### src/rtl/multibyte_add_ctrl_pkg.sv
// Shared definitions for the byte-serial adder sequencer: FSM encoding and slice width.
package multibyte_add_ctrl_pkg;
   localparam int BYTE_W = 8;

   typedef enum logic [1:0] {
      S_IDLE = 2'd0,
      S_RUN  = 2'd1,
      S_DONE = 2'd2
   } state_t;
endpackage

### src/rtl/multibyte_add_ctrl_add8_slice.sv
// 8-bit ripple-carry adder slice, time-shared by the sequencer one byte per cycle.
module add8_slice
   import multibyte_add_ctrl_pkg::*;
(
   input  logic [BYTE_W-1:0] a,
   input  logic [BYTE_W-1:0] b,
   input  logic              cin,
   output logic [BYTE_W-1:0] sum,
   output logic              cout
);

   always_comb begin : ripple
      logic c;
      c   = cin;
      sum = '0;
      for (int i = 0; i < BYTE_W; i++) begin
         sum[i] = a[i] ^ b[i] ^ c;
         c      = (a[i] & b[i]) | (c & (a[i] ^ b[i]));
      end
      cout = c;
   end

endmodule

### src/rtl/multibyte_add_ctrl.sv
// Byte-serial W-bit adder sequencer: one add8_slice reused LSB byte first, carry held between bytes.
// Define ADD_CTRL_OVF_EN to add the signed-overflow output ovf.
//
// state  | meaning
// S_IDLE | waiting for start; result of the last operation held
// S_RUN  | one byte added per cycle, idx selects the byte in flight
// S_DONE | result valid, done pulse for this single cycle
module multibyte_add_ctrl
   import multibyte_add_ctrl_pkg::*;
#(
   parameter int WORDS = 4
) (
   input  logic                  clk,
   input  logic                  rst,
   input  logic                  start,
   input  logic [BYTE_W*WORDS-1:0] a,
   input  logic [BYTE_W*WORDS-1:0] b,
   input  logic                  cin,
   output logic [BYTE_W*WORDS-1:0] sum,
   output logic                  cout,
   output logic                  busy,
   output logic                  done
`ifdef ADD_CTRL_OVF_EN
   ,
   output logic                  ovf
`endif
);

   localparam int W     = BYTE_W * WORDS;
   localparam int IDX_W = $clog2(WORDS);

   state_t             state_q, state_d;
   logic [IDX_W-1:0]   idx;
   logic [W-1:0]       a_sh, b_sh;
   logic               carry;
   logic [BYTE_W-1:0]  slice_sum;
   logic               slice_cout;
   logic               last_byte;

   add8_slice u_slice (
      .a    (a_sh[BYTE_W-1:0]),
      .b    (b_sh[BYTE_W-1:0]),
      .cin  (carry),
      .sum  (slice_sum),
      .cout (slice_cout)
   );

   assign last_byte = (idx == IDX_W'(WORDS - 1));

   always_ff @(posedge clk or posedge rst) begin
      if (rst) state_q <= S_IDLE;
      else     state_q <= state_d;
   end

   always_comb begin
      state_d = state_q;
      busy    = 1'b0;
      done    = 1'b0;
      case (state_q)
         S_IDLE: if (start) state_d = S_RUN;
         S_RUN: begin
            busy = 1'b1;
            if (last_byte) state_d = S_DONE;
         end
         S_DONE: begin
            busy    = 1'b1;
            done    = 1'b1;
            state_d = S_IDLE;
         end
         default: state_d = S_IDLE;
      endcase
   end

   // Byte results enter sum at the MSB end so byte 0 lands at the LSB after WORDS shifts.
   always_ff @(posedge clk or posedge rst) begin
      if (rst) begin
         idx   <= '0;
         a_sh  <= '0;
         b_sh  <= '0;
         carry <= 1'b0;
         sum   <= '0;
         cout  <= 1'b0;
`ifdef ADD_CTRL_OVF_EN
         ovf   <= 1'b0;
`endif
      end else begin
         case (state_q)
            S_IDLE: begin
               if (start) begin
                  a_sh  <= a;
                  b_sh  <= b;
                  carry <= cin;
                  idx   <= '0;
                  sum   <= '0;
                  cout  <= 1'b0;
`ifdef ADD_CTRL_OVF_EN
                  ovf   <= 1'b0;
`endif
               end
            end
            S_RUN: begin
               sum   <= {slice_sum, sum[W-1:BYTE_W]};
               carry <= slice_cout;
               a_sh  <= a_sh >> BYTE_W;
               b_sh  <= b_sh >> BYTE_W;
               if (last_byte) begin
                  idx  <= '0;
                  cout <= slice_cout;
`ifdef ADD_CTRL_OVF_EN
                  // carry into bit 7 recovered from the operand and sum bits
                  ovf  <= (a_sh[BYTE_W-1] ^ b_sh[BYTE_W-1] ^ slice_sum[BYTE_W-1]) ^ slice_cout;
`endif
               end else begin
                  idx <= idx + IDX_W'(1);
               end
            end
            default: ;
         endcase
      end
   end

endmodule

### config.mk
export PLATFORM = asap7
export DESIGN_NAME = multibyte_add_ctrl
export DESIGN_NICKNAME = d
export VERILOG_FILES = /design/src/rtl/multibyte_add_ctrl_pkg.sv /design/src/rtl/multibyte_add_ctrl_add8_slice.sv /design/src/rtl/multibyte_add_ctrl.sv
export SDC_FILE = /design/constraint.sdc
export NUM_CORES = 1
export LEC_CHECK = 0
export BUFFER_PORTS_ARGS = -buffer_cell BUFx2_ASAP7_75t_R
export CAP_MARGIN = 10
export CORE_MARGIN = 0.75
export CORE_UTILIZATION = 51
export CORNER = BC
export DETAILED_ROUTE_END_ITERATION = 8
export GPL_TIMING_DRIVEN = 0
export PLACE_DENSITY = 0.79
export SLEW_MARGIN = 5
export SYNTH_ARGS = -nofsm -noshare
export SYNTH_HDL_FRONTEND = slang
export SYNTH_SLANG_ARGS = --single-unit
### constraint.sdc
# times in ps, capacitances in fF
create_clock -name clk -period 320 [get_ports clk]
set_input_delay 32 -clock clk [delete_from_list [all_inputs] [get_ports clk]]
set_output_delay 32 -clock clk [all_outputs]
set_load 0.5 [all_outputs]
==> summary.txt, run 1 <==
post-layout min period -> 343 ps
post-layout util -> 65.4%
share of layout cells above drive strength 1 -> 33.3%
Ys Warns -> 1
crit path launch type -> flop
final clock period utilization by the worst path -> 107%
post-synthesis adder-cell area fraction -> 2.28%
Worst Hold Class -> input port to flop
clock tree buffer depth -> 2
die width -> 13.3 microns
Fillers -> 701
routability cong. -> 0.565
Clk pin slew, worst setup/hold paths -> 22 ps
Fin Setup TNS -> -39.5 ps
slew of the pin with the lowest slew margin -> 135 ps
Clock Tree Root -> BUFx4
total power -> 2.59 mW
Initial DRC Count -> 128
synthesis-to-finish area growth -> 25.4%
Arr. time, crit path -> 379 ps
largest net degree at the start of global routing -> 36
power per cell area -> 28800 nW/um^2
placed cell count -> 765
pre-CTS worst setup slack -> -27.0 ps
WL/cell -> 1.84 microns
Crit. End Element -> flop
Worst Setup EP -> carry$_DFFE_PP0P_
reg2reg setup slack -> -23 ps
Chip Height -> 13.3 microns
clock skew -> 3.50 ps
core outline area -> 137 sq um
top cell type by total area after synthesis -> DFFASRHQNx1
Post-Layout Cell Count -> 801
Rows -> 43
Detail Route Antenna Nets -> 0
I/O Pins -> 103
worst setup margin -> -22.7 ps
share of the synthesized area in the top cell type -> 54.0%
number of diodes -> 0
worst path required time -> 357 ps
Post-Route WL -> 1480 microns
number of vias per cell -> 6.72
GR Overflow Total -> 0
Avg Synthesized Cell Area -> 0.151 sq um
Crit. Startpoint -> a_sh[0]$_DFFE_PP0P_
Simple-Gate Fraction of Synth Area -> 6.48%
post-synth cell types -> 22
largest family of logic cells by synthesized area -> compound AO/OA/AOI/OAI gates
cts bufs inserted -> 9
CTS H-tree lvls -> 3
GRT Util Overall -> 10.4%
xor/xnor share of the synthesized area -> 0%
Port-buffer cells -> 102
status -> finished with violations
Die ar. -> 178 sq um
critical path peak fanout -> 2
Skew-Pair Late Insertion Delay -> 50 ps
Final Hold Fails -> 0
RR Endpoint -> carry$_DFFE_PP0P_
fin nets -> 786
vias in the first global route -> 5129
Slew headroom -> 57.7%
Reg2Reg Depth -> 18
Max Cap Violations -> 0
first drt pass iteration count -> 4
Seq/Total Area, Yosys -> 54.0%
dpl cell area -> 86.6 sq um
Synth Cell Area -> 71.6 sq um
TritonCTS clock tree -> built
Hold Slack -> 3.32 ps
Mapped Cells -> 474
Setup CP Type -> flop to flop
DRC Markers -> 0
Final Cell Area -> 89.8 sq um
DP Wirelength -> 1130 microns
RSZ-0062 raised after global routing -> yes
Slew Limit Fails -> 0
Critical R2R Launch -> a_sh[0]$_DFFE_PP0P_
first-pass GRT wire length -> 2370 microns
Lkg Pwr -> 37.7 nW
Clock Sink Count -> 102
FF+latch count, synth -> 102
Synth area leaders -> DFFASRHQNx1 54%, OA211x2 7.8%, AOI21x1 7.0%, INVx1 6.7%, OR3x1 5.4%
Setup violations, final -> 3
total number of vias -> 5379
violated checks -> negative setup slack
max frequency -> 2920 MHz
post-synthesis compound-gate area fraction -> 25.8%
initial core utilization -> 52.1%
worst vdd ir -> 8.44 mV
## worst min-delay path by stage
stage / startpoint / end / slack (ps) / cells past startpoint
6_report: a[28] / a_sh[28]$_DFFE_PP0P_ / 3 / 3
3_5_place_dp: sum[24]$_DFFE_PP0P_ / sum[24]$_DFFE_PP0P_ / 39 / 1
5_1_grt: a[26] / a_sh[26]$_DFFE_PP0P_ / 0.6 / 3
2_1_floorplan: a[24] / a_sh[24]$_DFFE_PP0P_ / 34 / 1
3_3_place_gp: sum[24]$_DFFE_PP0P_ / sum[24]$_DFFE_PP0P_ / 39 / 1
4_1_cts: a[26] / a_sh[26]$_DFFE_PP0P_ / 2 / 3
## cell usage in the layout (no fill, tap or decap), drive strengths merged
cell       instances
OA21               4
BUF              173
OR3               44
AO21              14
FA                 8
AND2               2
AO32              31
AOI21             43
OR2                2
AO22              17
OAI22              1
DFFASRHQN        102
OAI21              2
AND3               3
NAND2              2
TIEHI            102
OA211             48
INV              117
## layout make-up
cell class                      count  area, sq um  area share, %
Timing Repair Buffer              124         9.59           10.7
Sequential cell                   102         38.7           43.1
Clock inverter                      5        0.394          0.439
Inverter                          112         5.00           5.57
Tap cell                           86         2.51           2.79
Multi-Input combinational cell    221         24.7           27.6
Buffer                             38         3.13           3.49
Tie cell                          102         4.46           4.97
Clock buffer                       11         1.27           1.41
## report_power, final
group	total [mW]	leakage [nW]	switching, mW	internal [mW]
Clock	0.265	1.27	0.161	0.105
Sequential	0.957	11.5	0.163	0.794
Combinational	1.36	24.9	0.667	0.698
Total	2.59	37.7	0.990	1.60
## cells in the mapped netlist
| library cell | instances |
|---|---|
| OA211x2 | 48 |
| AND2x2 | 2 |
| DFFASRHQNx1 | 102 |
| AND3x1 | 3 |
| BUFx6f | 3 |
| BUFx3 | 10 |
| NAND2x1 | 2 |
| OAI21x1 | 2 |
| OR3x1 | 44 |
| OA21x2 | 4 |
| OR2x2 | 2 |
| BUFx2 | 25 |
| AO22x1 | 17 |
| TIEHIx1 | 1 |
| FAx1 | 8 |
| AO21x1 | 14 |
| AO32x1 | 31 |
| AOI21x1 | 43 |
| INVx3 | 1 |
| INVx1 | 110 |
| OAI22x1 | 1 |
| INVx4 | 1 |
## state kept, by name, indices dropped and copies added (netlist names)
signal / flops
carry: 1
idx: 2
a_sh: 32
b_sh: 32
state_q: 2
cout: 1
sum: 32
## worst max-delay path: stages (launching register included)
cell         delay, ps
DFFASRHQNx1         45
INVx1               14
FAx1                18
FAx1                20
INVx1               13
FAx1                17
INVx1               13
FAx1                18
INVx1               13
FAx1                17
INVx1               13
FAx1                17
INVx1               12
FAx1                17
INVx1               14
FAx1                21
AND3x1              20
AO21x1              12
OA21x2              15
## per-layer routing
metal | vias up | wire length [microns] | global-route usage [%]
M1 | 1964 | - | -
M2 | 2896 | 492 | 23.2
M3 | 451 | 744 | 21.2
M4 | 68 | 171 | 2.63
M5 | 0 | 67 | 4.18
M6 | 0 | 0 | 0
M7 | - | 0 | 0
## cell families after synthesis
| logic type | Yosys count |
|---|---|
| other | 1 |
| adder cells (fa/ha/maj) | 8 |
| AND/OR/NAND/NOR | 53 |
| flip-flops | 102 |
| buffers and inverters | 150 |
| AO/OA/AOI/OAI | 160 |
## timing repair
action	CTS	global route
hold buffers	16	0
endpoints found under the hold margin	16	0
setup buffers	3	1
endpoints found under the setup margin	3	3
pin swaps	2	0
gates resized for setup	1	0
No activity file was read; power rests on OpenSTA's default activity.
==> run 2: changes to the inputs <==
CELL_PAD_IN_SITES_DETAIL_PLACEMENT = 0   (was not set)
CELL_PAD_IN_SITES_GLOBAL_PLACEMENT = 1   (was not set)
CORE_UTILIZATION = 41   (was 51)
REMOVE_ABC_BUFFERS = 1   (was not set)
==> summary.txt, run 2 (same netlist as run 1, synthesis figures left out) <==
status -> finished with violations
violated checks -> negative setup slack
Clock Sink Count -> 102
crit path launch type -> flop
routability cong. -> 0.537
share of layout cells above drive strength 1 -> 30.7%
slew of the pin with the lowest slew margin -> 119 ps
Slew headroom -> 62.9%
die width -> 14.7 microns
TritonCTS clock tree -> built
CTS H-tree lvls -> 3
I/O Pins -> 103
Fillers -> 891
DP Wirelength -> 949 microns
largest net degree at the start of global routing -> 50
post-layout util -> 52.3%
Crit. End Element -> flop
vias in the first global route -> 5081
power per cell area -> 29000 nW/um^2
multi-input logic area -> 24.7 sq um
total power -> 2.58 mW
WL/cell -> 1.90 microns
worst path required time -> 355 ps
Final Hold Fails -> 0
Chip Height -> 14.7 microns
Clock Tree Root -> BUFx4
DRC Markers -> 0
most frequent cells in the layout -> 121 x BUFx2, 108 x INVx1, 102 x DFFASRHQNx1, 102 x TIEHIx1, 48 x OA211x2
Max Cap Violations -> 0
number of vias per cell -> 6.66
core outline area -> 171 sq um
Initial DRC Count -> 139
Setup CP Type -> flop to flop
Lkg Pwr -> 37.4 nW
Slew Limit Fails -> 0
Detail Route Antenna Nets -> 0
initial core utilization -> 41.9%
clock skew -> 3.60 ps
clock tree buffer depth -> 2
worst setup margin -> -32.2 ps
Largest regs -> a_sh: 32 flops, b_sh: 32 flops, sum: 32 flops
first-pass GRT wire length -> 2370 microns
total number of vias -> 5218
Setup violations, final -> 3
critical path peak fanout -> 2
max frequency -> 2840 MHz
Port-buffer cells -> 102
GRT Util Overall -> 8.68%
synthesis-to-finish area growth -> 24.7%
Die ar. -> 216 sq um
Skew-Pair Late Insertion Delay -> 49 ps
RSZ-0062 raised after global routing -> yes
first drt pass iteration count -> 4
post-layout min period -> 352 ps
Worst Hold Class -> input port to flop
Reg area -> 38.7 sq um
Rows -> 48
Clk pin slew, worst setup/hold paths -> 22 ps
worst vdd ir -> 5.52 mV
number of diodes -> 0
most common cell after layout, fill and taps aside -> BUFx2
Arr. time, crit path -> 388 ps
Post-Route WL -> 1490 microns
GR Overflow Total -> 0
final clock period utilization by the worst path -> 110%
cts bufs inserted -> 9
fin nets -> 759
run 2: cell types whose count changed in the layout (fill, tap and decap cells not counted), sizes merged:
cell	previous run	this run
BUF	173	149
INV	117	114
run 2: power by group:
group,internal [mW],switching (mW),leakage (nW)
combinational,0.689,0.649,24.5
sequential,0.794,0.161,11.5
clock,0.135,0.156,1.48
run 2: layer usage:
metal	wire (microns)	share of wire, %	global-route usage (%)
M6	0	0	0
M2	546	37	19.2
M4	154	10	2.50
M7	0	0	0
M5	49	3.3	2.89
M3	737	50	18.0
run 2: critical path: stages, from the launching register on:
cell and delay (ps):
DFFASRHQNx1 45, INVx1 13, FAx1 20, FAx1 22, INVx1 14, FAx1 18, INVx1 13, FAx1 17
INVx1 12, FAx1 17, INVx1 13, FAx1 17, INVx1 13, FAx1 18, INVx1 14, FAx1 22
AND3x1 21, AO21x1 12, OA21x2 15
run 2: cell type report:
type / count / area share, %
timing repair buffer: 135 / 13.1
inverter: 112 / 5.60
sequential: 102 / 43.3
multi-input combinational: 221 / 27.7
tie: 102 / 5.00
clock buffer: 14 / 1.91
clock inverter: 2 / 0.163
tap: 96 / 3.14
run 2: what timing repair did:
action | CTS | global route
endpoints found under the setup margin | 103 | 4
hold buffers | 17 | 0
pin swaps | 0 | 3
hold endpoints to repair | 29 | 0
cloned | 0 | 0
resized for setup | 0 | 1
setup buffers | 6 | 2
run 2: through the flow:
stage	TNS [ps]	cells	hold WS (ps)	setup slack, ps	instance area [sq um]
detailed placement	-5171	743	39.2	-90.0	85.2
CTS	-68.7	782	1.62	-37.8	89.0
finish	-65.2	784	3.22	-32.2	89.3
floorplan	-11985	537	33.9	-142	72.8
global route	-120	784	0.359	-51.6	89.3
global placement	-22985	735	38.8	-258	83.1
run 2: worst paths after layout:
kind	start	to	slack, ps	cells after the start
hold / removal	a[29]	a_sh[29]$_DFFE_PP0P_	3	3
max in group asynchronous	rst	a_sh[12]$_DFFE_PP0P_	238	5
hold reg to reg	a_sh[8]$_DFFE_PP0P_	a_sh[8]$_DFFE_PP0P_	39	1
min in group asynchronous	rst	sum[6]$_DFFE_PP0P_	4	3
setup / recovery	b_sh[0]$_DFFE_PP0P_	carry$_DFFE_PP0P_	-32	18
setup reg to reg	b_sh[0]$_DFFE_PP0P_	carry$_DFFE_PP0P_	-32	18
==> run 3: changes to the inputs <==
SYNTH_HIERARCHICAL = 1   (was not set)
SYNTH_MINIMUM_KEEP_SIZE = 0   (was not set)
==> summary.txt, run 3 <==
DP Wirelength -> 929 microns
WL/cell -> 1.70 microns
Initial DRC Count -> 171
synthesis-to-finish area growth -> 25.7%
CTS H-tree lvls -> 3
TritonCTS clock tree -> built
Chip Height -> 14.9 microns
GRT Util Overall -> 7.88%
Port-buffer cells -> 102
Ys Warns -> 33
die width -> 14.9 microns
routability cong. -> 0.527
Slew headroom -> 64.8%
share of layout cells above drive strength 1 -> 32.0%
Final Hold Fails -> 0
commonest cells in the netlist -> 119 x INVx1, 102 x DFFASRHQNx1, 50 x OR3x1, 49 x AOI21x1, 48 x OA211x2
placed cell count -> 771
vias in the first global route -> 5024
final clock period utilization by the worst path -> 113%
initial core utilization -> 41.4%
most common cell after layout, fill and taps aside -> BUFx2
post-layout util -> 52.1%
RSZ-0062 raised after global routing -> yes
Lkg Pwr -> 39.6 nW
Worst path max stage delay -> 48 ps
Fin Setup TNS -> -85.9 ps
pre-CTS worst setup slack -> -45.4 ps
Setup CP Type -> flop to flop
share of the synthesized area in the top cell type -> 52.9%
sw frac -> 37.4%
most common cell in the netlist -> INVx1
clock tree buffer depth -> 2
combinational share of power -> 53.7%
DRC Markers -> 0
most frequent cells in the layout -> 119 x BUFx2, 116 x INVx1, 102 x DFFASRHQNx1, 102 x TIEHIx1, 50 x OR3x1
largest net degree at the start of global routing -> 52
Arr. time, crit path -> 398 ps
Synth Cell Area -> 73.1 sq um
Crit. End Element -> flop
Clk pin slew, worst setup/hold paths -> 21 ps
Critical path buffers and inverters -> 9
violated checks -> negative setup slack
GR Overflow Total -> 0
Fillers -> 951
max frequency -> 2780 MHz
Post-Layout Cell Count -> 810
Power Internal -> 1.73 mW
Top FF cell, synth -> DFFASRHQNx1
Skew-Pair Late Insertion Delay -> 49 ps
switching power total -> 1.04 mW
total number of vias -> 5105
Synth area leaders -> DFFASRHQNx1 53%, AOI21x1 7.8%, OA211x2 7.7%, INVx1 7.1%, OR3x1 6.0%
critical path peak fanout -> 2
clock skew -> 2.96 ps
number of vias per cell -> 6.30
Worst Hold Class -> input port to asynchronous set/reset pin
FF+latch count, synth -> 102
fin nets -> 783
Post-Route WL -> 1380 microns
post-synth cell types -> 20
Setup violations, final -> 4
Worst path top cell family by delay -> adder cells
Clock Tree Root -> BUFx4
cts bufs inserted -> 9
top cell type by total area after synthesis -> DFFASRHQNx1
Largest regs -> a_sh: 32 flops, b_sh: 32 flops, sum: 32 flops
first drt pass iteration count -> 3
worst path required time -> 357 ps
Slew Limit Fails -> 0
post-layout min period -> 360 ps
Rows -> 49
Die ar. -> 221 sq um
power per cell area -> 30100 nW/um^2
Max Cap Violations -> 0
total power -> 2.77 mW
Async SR Flop Fraction -> 100%
slowest CP cell -> DFFASRHQNx1
Reg power frac -> 33.8%
worst setup margin -> -40.1 ps
Seq/Total Area, Yosys -> 52.9%
clock power share -> 12.5%
Clock Sink Count -> 102
core outline area -> 176 sq um
crit path launch type -> flop
number of diodes -> 0
slew of the pin with the lowest slew margin -> 113 ps
first-pass GRT wire length -> 2300 microns
Detail Route Antenna Nets -> 0
worst path cell trace -> INVx2 -> FAx1 -> INVx3 -> FAx1 -> INVx3 -> FAx1 -> INVx3 -> FAx1 -> INVx3 -> FAx1 -> INVx3 -> FAx1 -> INVx3 -> FAx1 -> INVx3 -> FAx1 -> INVx3 -> AO32x1
I/O Pins -> 103
Avg Synthesized Cell Area -> 0.147 sq um
status -> finished with violations
worst vdd ir -> 6.98 mV
Mapped Cells -> 498
run 3: per-layer routing:
layer / wire length [microns] / track usage (%) / vias up
M7: 0 / 0 / -
M1: - / - / 1958
M2: 560 / 17.8 / 2820
M6: 0 / 0 / 0
M3: 664 / 16.0 / 276
M5: 42 / 2.53 / 0
M4: 109 / 2.34 / 51
run 3: cells by family (layout without fill, tap and decap cells):
group                      count (synthesis)  after routing  share of synthesized area [%]
buffers and inverters                    175            288                           13.1
AOI/OAI and AO/OA                        155            155                           24.9
DFF                                      102            102                           52.9
and+or+nand+nor                           57             57                           6.82
adders and majority gates                  8              8                           2.23
other                                      1            102                         0.0598
run 3: stage by stage:
| step | cell area [sq um] | hold slack (ps) |
|---|---|---|
| detailed placement | 87.6 | 39.2 |
| finish | 91.9 | 2.01 |
| global route | 91.9 | 0.660 |
| global placement | 84.7 | 38.8 |
| CTS | 91.6 | 1.64 |
| floorplan | 74.4 | 33.9 |
run 3: layout make-up:
type	count	area, sq um	area share [%]
Tap cell	98	2.86	3.11
Clock buffer	16	2.38	2.59
Sequential cell	102	38.7	42.1
Inverter	136	6.52	7.09
Tie cell	102	4.46	4.85
Multi-Input combinational cell	220	24.9	27.1
Timing Repair Buffer	136	12.1	13.2
run 3: repair_timing:
item,4_1_cts,5_1_grt
endpoints found under the hold margin,17,0
setup buffers,3,3
hold buffers,17,0
pin swaps,3,2
setup endpoints to repair,6,5
resized for setup,2,1
run 3: final timing paths:
path,startpoint,to,slack (ps),cells past startpoint
max in group asynchronous,rst,a_sh[31]$_DFFE_PP0P_,248,3
min in group clk,a[26],a_sh[26]$_DFFE_PP0P_,3,3
worst min-delay path,rst,sum[4]$_DFFE_PP0P_,2,2
worst min register to register,a_sh[23]$_DFFE_PP0P_,a_sh[23]$_DFFE_PP0P_,39,1
worst max register to register,b_sh[0]$_DFFE_PP0P_,sum[31]$_DFFE_PP0P_,-40,18
worst max-delay path,b_sh[0]$_DFFE_PP0P_,sum[31]$_DFFE_PP0P_,-40,18
run 3: power by group through the flow:
stage                     combinational [mW]  sequential (mW)  clock (mW)
after floorplan                         1.15            0.977           0
after global placement                  1.36             1.00           0
after detailed placement                1.45            0.972           0
after CTS                               1.47            0.950       0.352
after global routing                    1.57            0.952       0.363
final                                   1.49            0.936       0.345
